File: src/rtl/ifetch_byte_seq_pkg.sv
// ----------------------------------------------------------------------------
// ifetch_pkg : shared types and constants for the byte-serial fetch sequencer
// Revision   : 1.0
// ----------------------------------------------------------------------------
`default_nettype none

package ifetch_pkg;

    typedef enum logic [1:0] {
        IDLE  = 2'd0,
        FETCH = 2'd1,
        VALID = 2'd2
    } fetch_state_e;

    localparam int BYTES_PER_INSTR = 4;
    localparam int INSTR_W         = 32;
    localparam int CNT_W           = 3;

endpackage

`default_nettype wire

File: src/rtl/ifetch_byte_seq_if.sv
// ----------------------------------------------------------------------------
// ifetch_byte_seq_if : fetch-to-decode instruction handshake (valid/ready)
// Revision           : 1.0
// ----------------------------------------------------------------------------
`default_nettype none

interface ifetch_byte_seq_if
    import ifetch_pkg::*;
#(
    parameter int PC_W = 32
);

    logic               instr_valid;
    logic               instr_ready;
    logic [INSTR_W-1:0] instr_data;
    logic [PC_W-1:0]    instr_pc;

    modport master (
        output instr_valid,
        output instr_data,
        output instr_pc,
        input  instr_ready
    );

    modport slave (
        input  instr_valid,
        input  instr_data,
        input  instr_pc,
        output instr_ready
    );

endinterface

`default_nettype wire

File: src/rtl/ifetch_byte_seq.sv
// ----------------------------------------------------------------------------
// ifetch_byte_seq : four byte reads per instruction, packed little-endian
// Revision        : 1.0
// ----------------------------------------------------------------------------
`default_nettype none

module ifetch_byte_seq
    import ifetch_pkg::*;
#(
    parameter int              ADDR_W   = 4,
    parameter int              DATA_W   = 8,
    parameter int              PC_W     = 32,
    parameter logic [PC_W-1:0] RESET_PC = '0
) (
    input  wire logic              clk,
    input  wire logic              rst_n,
    input  wire logic              en_i,
    input  wire logic              redirect_valid_i,
    input  wire logic [PC_W-1:0]   redirect_pc_i,
    output      logic [ADDR_W-1:0] mem_addr_o,
    output      logic              mem_we_o,
    input  wire logic [DATA_W-1:0] mem_rdata_i,
    ifetch_byte_seq_if.master      instr_if
);

    fetch_state_e               state_q;
    logic [CNT_W-1:0]           cnt_q;
    logic [PC_W-1:0]            pc_q;
    logic [INSTR_W-DATA_W-1:0]  shift_q;
    logic                       instr_valid_q;
    logic [INSTR_W-1:0]         instr_data_q;
    logic [PC_W-1:0]            instr_pc_q;
    logic [1:0]                 addr_ofs;
    logic                       handshake;

    // Address is decoded from registered state only, so ready/redirect never reach it.
    always_comb begin
        addr_ofs = 2'd0;
        if (state_q == FETCH) begin
            addr_ofs = cnt_q[1:0];
        end
    end

    assign mem_addr_o = pc_q[ADDR_W-1:0] + ADDR_W'(addr_ofs);
    assign mem_we_o   = 1'b0;
    assign handshake  = instr_valid_q && instr_if.instr_ready;

    always_ff @(posedge clk or negedge rst_n) begin
        if (!rst_n) begin
            state_q       <= IDLE;
            cnt_q         <= '0;
            pc_q          <= RESET_PC;
            shift_q       <= '0;
            instr_valid_q <= 1'b0;
            instr_data_q  <= '0;
            instr_pc_q    <= '0;
        end else if (redirect_valid_i) begin
            // A coincident handshake still completes: clearing valid is all it needs.
            pc_q          <= redirect_pc_i;
            cnt_q         <= '0;
            instr_valid_q <= 1'b0;
            state_q       <= en_i ? FETCH : IDLE;
        end else begin
            case (state_q)
                IDLE: begin
                    if (en_i) begin
                        state_q <= FETCH;
                        cnt_q   <= '0;
                    end
                end
                FETCH: begin
                    if (cnt_q == CNT_W'(BYTES_PER_INSTR)) begin
                        instr_data_q  <= {mem_rdata_i, shift_q};
                        instr_pc_q    <= pc_q;
                        instr_valid_q <= 1'b1;
                        cnt_q         <= '0;
                        state_q       <= VALID;
                    end else begin
                        // Read data lags the address by a cycle; bytes shift in from the top.
                        if (cnt_q != '0) begin
                            shift_q <= {mem_rdata_i, shift_q[INSTR_W-DATA_W-1:DATA_W]};
                        end
                        cnt_q <= cnt_q + CNT_W'(1);
                    end
                end
                VALID: begin
                    if (handshake) begin
                        pc_q          <= pc_q + PC_W'(BYTES_PER_INSTR);
                        instr_valid_q <= 1'b0;
                        cnt_q         <= '0;
                        state_q       <= en_i ? FETCH : IDLE;
                    end
                end
                default: begin
                    state_q <= IDLE;
                end
            endcase
        end
    end

    assign instr_if.instr_valid = instr_valid_q;
    assign instr_if.instr_data  = instr_data_q;
    assign instr_if.instr_pc    = instr_pc_q;

endmodule

`default_nettype wire

File: src/flat_wrapper.sv
// flat-port wrapper written by rule: the top's interface ports become plain ports
module ifetch_byte_seq_flat import ifetch_pkg::*;
#(
    parameter int              ADDR_W   = 4,
    parameter int              DATA_W   = 8,
    parameter int              PC_W     = 32,
    parameter logic [PC_W-1:0] RESET_PC = '0
)
  (clk, rst_n, en_i, redirect_valid_i, redirect_pc_i, mem_addr_o, mem_we_o, mem_rdata_i, instr_if_instr_valid, instr_if_instr_data, instr_if_instr_pc, instr_if_instr_ready);
  ifetch_byte_seq_if #(.PC_W(PC_W)) instr_if_i ();
  input  wire logic clk;
  input  wire logic rst_n;
  input  wire logic en_i;
  input  wire logic redirect_valid_i;
  input  wire logic [PC_W-1:0] redirect_pc_i;
  output      logic [ADDR_W-1:0] mem_addr_o;
  output      logic mem_we_o;
  input  wire logic [DATA_W-1:0] mem_rdata_i;
  output wire logic [$bits(instr_if_i.instr_valid)-1:0] instr_if_instr_valid;
  output wire logic [$bits(instr_if_i.instr_data)-1:0] instr_if_instr_data;
  output wire logic [$bits(instr_if_i.instr_pc)-1:0] instr_if_instr_pc;
  input wire logic [$bits(instr_if_i.instr_ready)-1:0] instr_if_instr_ready;
  assign instr_if_instr_valid = instr_if_i.instr_valid;
  assign instr_if_instr_data = instr_if_i.instr_data;
  assign instr_if_instr_pc = instr_if_i.instr_pc;
  assign instr_if_i.instr_ready = instr_if_instr_ready;
  ifetch_byte_seq #(.ADDR_W(ADDR_W), .DATA_W(DATA_W), .PC_W(PC_W), .RESET_PC(RESET_PC)) u_core (.clk(clk), .rst_n(rst_n), .en_i(en_i), .redirect_valid_i(redirect_valid_i), .redirect_pc_i(redirect_pc_i), .mem_addr_o(mem_addr_o), .mem_we_o(mem_we_o), .mem_rdata_i(mem_rdata_i), .instr_if(instr_if_i));
endmodule
File: config.mk
export PLATFORM = ihp-sg13g2
export DESIGN_NAME = ifetch_byte_seq_flat
export DESIGN_NICKNAME = d
export VERILOG_FILES = /design/src/rtl/ifetch_byte_seq_pkg.sv /design/src/rtl/ifetch_byte_seq_if.sv /design/src/rtl/ifetch_byte_seq.sv /design/src/flat_wrapper.sv
export SDC_FILE = /design/constraint.sdc
export NUM_CORES = 1
export LEC_CHECK = 0
export BUFFER_PORTS_ARGS = -buffer_cell sg13g2_buf_2
export CAP_MARGIN = 25
export CELL_PAD_IN_SITES_DETAIL_PLACEMENT = 0
export CELL_PAD_IN_SITES_GLOBAL_PLACEMENT = 2
export CORE_UTILIZATION = 36
export CTS_CLUSTER_SIZE = 6
export DETAILED_ROUTE_END_ITERATION = 7
export PLACE_DENSITY_LB_ADDON = 0.15
export SLEW_MARGIN = 20
export SYNTH_ARGS = -nofsm -noshare
export SYNTH_HDL_FRONTEND = slang
export SYNTH_SLANG_ARGS = --single-unit
File: constraint.sdc
create_clock -name clk -period 1.2 [get_ports clk]
set_clock_uncertainty 0.05 [all_clocks]
set_input_delay 0.18 -clock clk [delete_from_list [all_inputs] [get_ports clk]]
set_output_delay 0.18 -clock clk [all_outputs]
set_load 0.03 [all_outputs]
======== Word-level counts from Yosys, hierarchy flattened ========
Cells that the tools add are included.
Widths: inputs -> output; s select.
storage, ports and cells
  input bits .............................. 45
  word-level logic and storage cells ...... 50
  register bits ........................... 126
  output and inout bits ................... 70
operators by class
  bitwise logic cells ..................... 2
  reductions and logical operators ........ 13
  add/subtract/negate cells ............... 3
  mux-type cells .......................... 19
  equal/unequal tests ..................... 6
operators with widths
  cell                   number
  $mux 32                3
  $add 32x3->32 const B  1
  $mux 3                 4
  $reduce_and 3->1       4
  $mux 2                 5
  $pmux 3 s3             1
  $ne 3x3->1 const B     2
  $pmux 2 s3             1
  $reduce_bool 3->1      2
  $add 4x2->4            1
  $mux 1                 4
  $reduce_and 4->1       1
  $reduce_bool 2->1      2
  $reduce_bool 4->1      1
  $add 3x1->3 const B    1
  $eq 3x3->1 const B     1
  $ne 3x2->1 const B     1
  $eq 2x1->1 const B     1
  $eq 2x2->1 const B     1
  $logic_not 2->1        1
  $not 1->1              2
  $pmux 1 s2             1
  $reduce_and 2->1       1
  $logic_and 1x1->1      1

======== Longest topological paths before layout ========
  word-level depth ........................ 4
  gate-level depth with buffers ........... 8
  depth with buffers taken out ............ 5

======== Least setup slack after synthesis ========
OpenSTA, ideal clock, no wires.
  path type ............................... register -> register
  start point ............................. reg u_core.instr_valid_q (netlist: u_core.instr_if.instr_valid)
  end point ............................... reg u_core.pc_q[17]
  data required time ...................... 1,024 ps
  period minus slack after synthesis ...... 1,198 ps
  path slack .............................. 2 ps
  arrival ................................. 1,021 ps
  path buffers ............................ 2
  stages on the path, launching flop included .. 8
  setup time .............................. 126 ps
  cell sequence ........................... dfrbpq_1 > and2_1 > buf_1 > nand3_1 > buf_8 > nor4_1 > xnor2_1 > o21ai_1
between the ends
  word-level cells in the longest chain between the ends .. 3
ends and longest elaborated chain
  item                                line                   text
  start: declaration                  ifetch_byte_seq.sv:30  logic instr_valid_q;
  start signal: assignment            ifetch_byte_seq.sv:54  instr_valid_q <= 1'b0;
  start signal: assignment            ifetch_byte_seq.sv:61  instr_valid_q <= 1'b0;
  start signal: assignment            ifetch_byte_seq.sv:75  instr_valid_q <= 1'b1;
  $logic_and 1x1->1                   ifetch_byte_seq.sv:46  assign handshake = instr_valid_q && instr_if.instr_ready;
  $reduce_bool 2->1 (no source line)  -
  $reduce_and 2->1 (no source line)   -
  end signal: assignment              ifetch_byte_seq.sv:59  pc_q <= redirect_pc_i;
  end signal: assignment              ifetch_byte_seq.sv:88  pc_q <= pc_q + PC_W'(BYTES_PER_INSTR);
  end: declaration                    ifetch_byte_seq.sv:28  logic [PC_W-1:0] pc_q;
Every way passes these cells.
A chain may end at the register's enable or synchronous reset.

======== Final worst setup path ========
  start point ............................. reg u_core.cnt_q[0]
  end point ............................... out mem_addr_o[3]
between the ends
  word-level cells in the longest chain between the ends .. 2
ends and longest elaborated chain
  item                      line                   text
  start: declaration        ifetch_byte_seq.sv:27  logic [CNT_W-1:0] cnt_q;
  start signal: assignment  ifetch_byte_seq.sv:83  cnt_q <= cnt_q + CNT_W'(1);
  $mux 2                    ifetch_byte_seq.sv:39  if (state_q == FETCH) begin
  $add 4x2->4               ifetch_byte_seq.sv:44  assign mem_addr_o = pc_q[ADDR_W-1:0] + ADDR_W'(addr_ofs);
  end: declaration          flat_wrapper.sv:16     output logic [ADDR_W-1:0] mem_addr_o;
Every way passes these cells.

==> results_dict.tcl <==
set metrics [dict create \
    wl_um 20100 \
    dp_slack_ns -0.00778 \
    fin_crit_ns 1.38 \
    floorplan.initialDensity 0.368 \
    ys_seq_area_frac 0.596 \
    power.leakage_nw 984 \
    drv_fanout 1 \
    syn_inst 456 \
    fin_nets 775 \
    portBuffers 113 \
    htreeDepth 5 \
    syn_nets 501 \
    cts_root_buf "buf_8" \
    synth_top_area_frac 0.596 \
    fin_crit_sh 1.15 \
    cp_max_fo 5 \
    synth_area_leaders "dfrbpq_1 (60%), mux2_1 (16%), xnor2_1 (3.4%)" \
    clock_latency_ns 0.37 \
    path_class "flop to output pin" \
    drc 0 \
    die_h_um 205 \
    relSlewSlack 0.909 \
    dr_wl_metal4_um 204 \
    placed_cell_area_um2 11900 \
    grt_pass1_vias 4469 \
    vias 4056 \
    io_pins 115 \
    cts_tree "built" \
    hold_class "primary input to async pin" \
    cp-end-kind "output pin" \
    die_area_um2 41800 \
    violations "fanout limit, setup timing" \
    syn_to_final_growth_pct 38.4 \
    die_x_um 205 \
    clock-sinks 126 \
    fmax_mhz 723 \
    hold_viol 0 \
    hpwl_um 15200 \
    clock_path_buffers 3 \
    rows 44 \
    wl_metal3_um 9260 \
    status "complete, but fails checks" \
    core_area_um2 28100 \
    required_ns 0.97 \
    grt_pass1_wl_um 30900 \
    synth_warnings 1 \
    p_total_w 0.0132 \
    synth.largest_area_cell "dfrbpq_1" \
    metal2Wirelength_um 10600 \
    grt_max_degree 17 \
    taps 0 \
    finalMaxSlewViolations 0 \
    overflow 0 \
    routed_via_density 5.56 \
    design_area_um2 14300 \
    ys_ff_latch 126 \
    ys_types 33 \
    rsz0062_at_grt "yes" \
    avgSynthCellArea_um2 22.7 \
    netlist_area_um2 10300 \
    worst_setup_hold_path_clk_slew_ns 0.02 \
    synth-main-ff-cell "dfrbpq_1" \
    n_antenna_cell 0 \
    cap_violations 0 \
    wl_per_cell_um 27.5 \
    gp_congestion 0.507 \
    ant_nets 0 \
    n_fill_cell 1538 \
    setup_ws_ns -0.184 \
    power_density_nw_per_um2 922 \
    peakVddDrop_mv 13.0 \
    cp_data_arrival_time_ns 1.15 \
    drive_gt1_frac 0.315 \
    grt_antenna_before_repair 0 \
    drt_iter0_markers 178 \
    start_kind "flop" \
    cts_inserted_buffers 49 \
    worstMarginPinSlew_ns 0.228 \
    finalSetupViolCount 4 \
    drt-pass1-iter-count 4 \
    grt_usage 0.0655 \
]
## where the power goes
group | internal (W) | switching (W)
Combinational | 0.000578 | 0.000455
Clock | 0.00395 | 0.00153
Sequential | 0.00645 | 0.000246
Total | 0.0110 | 0.00224
## area by class of cell
class / instances / area, um^2 / area share
Sequential cell: 126 / 6180 / 0.431
Multi-Input combinational cell: 285 / 3790 / 0.265
Timing Repair Buffer: 260 / 2800 / 0.195
Clock buffer: 49 / 1500 / 0.105
Inverter: 7 / 38.1 / 0.00266
Clock inverter: 2 / 10.9 / 0.000760
Tie cell: 1 / 7.26 / 0.000507
## final timing paths
| path | start | end | slack (ns) | depth (start not counted) |
|---|---|---|---|---|
| min in group clk | instr_if_instr_ready | u_core.state_q[1] | 0.06 | 4 |
| hold / removal | rst_n | u_core.pc_q[25] | 0.03 | 1 |
| hold reg to reg | u_core.instr_if.instr_data[21] | u_core.instr_if.instr_data[21] | 0.26 | 1 |
| setup / recovery | u_core.cnt_q[0] | mem_addr_o[3] | -0.18 | 6 |
| setup reg to reg | u_core.pc_q[8] | u_core.pc_q[28] | 0 | 7 |
| max in group asynchronous | rst_n | u_core.instr_if.instr_data[7] | 0.61 | 3 |
## registers in the layout (all words and copies together), names as in the netlist
register and cells:
u_core.instr_if.instr_valid 1, u_core.shift_q 24, u_core.instr_if.instr_pc 32, u_core.instr_if.instr_data 32, u_core.pc_q 32, u_core.cnt_q 3
u_core.state_q 2
## routing by layer
layer,vias to the layer above,global-route usage,part of all wire
Metal5,-,0,0
Metal4,0,0.000639,0.010
Metal1,2234,-,-
Metal2,1789,0.160,0.53
Metal3,33,0.107,0.46
## placed cells by master (no fill, tap or decap), drive strengths merged
cell type and instances:
nor2 7, a21oi 3, xor2 10, and4 5, nor4 12, nand3b 1, nor3 9, nor2b 4
a221oi 2, nand4 7, dfrbpq 126, a21o 1, buf 268, or2 1, dlygate4sd3 41, inv 9
a22oi 1, nand3 9, or3 1, mux2 90, o21ai 36, and3 3, tielo 1, and2 5
xnor2 24, nand2 46, nand2b 8
## stage by stage
step / TNS, ns / util / instances / hold slack (ns)
2_1_floorplan: 0 / - / 456 / 0.226
4_1_cts: -0.618 / 0.503 / 727 / 0.0405
3_5_place_dp: -0.0506 / 0.422 / 633 / 0.259
3_3_place_gp: -0.0149 / 0.422 / 633 / 0.257
5_1_grt: -1.43 / 0.510 / 730 / 0.0310
6_report: -0.532 / 0.510 / 730 / 0.0318
## repair_timing
action	in CTS	in global routing
resized for setup	14	27
hold buffers	41	0
endpoints found under the hold margin	49	0
endpoints found under the setup margin	15	44
pin swaps	2	8
setup buffers	2	3
## critical path: stages, from the launching register on
cell and delay, ns:
dfrbpq_2 0.20, and2_2 0.12, o21ai_1 0.08, a21oi_2 0.11
nand2_2 0.07, xnor2_1 0.09, buf_2 0.12
## cells in the mapped netlist (6+ instances only)
library cell,instances
o21ai_1,36
nand3_1,9
buf_2,9
inv_1,7
buf_1,12
nand4_1,7
buf_8,11
mux2_1,89
nor4_1,9
xor2_1,10
nand2_1,46
nor2_1,6
dfrbpq_1,126
nand2b_1,8
nor3_1,9
xnor2_1,24
## cell families (layout without fill, tap and decap cells)
kind of cell,count (synthesis),in the layout,synth area share
flops,126,126,0.596
simple gates,118,118,0.106
mux,90,90,0.158
buf+inv,44,318,0.0521
compound gates,43,43,0.0393
xor+xnor,34,34,0.0477
other cells,1,1,0.000701
Power figures use the tool's default switching activity.
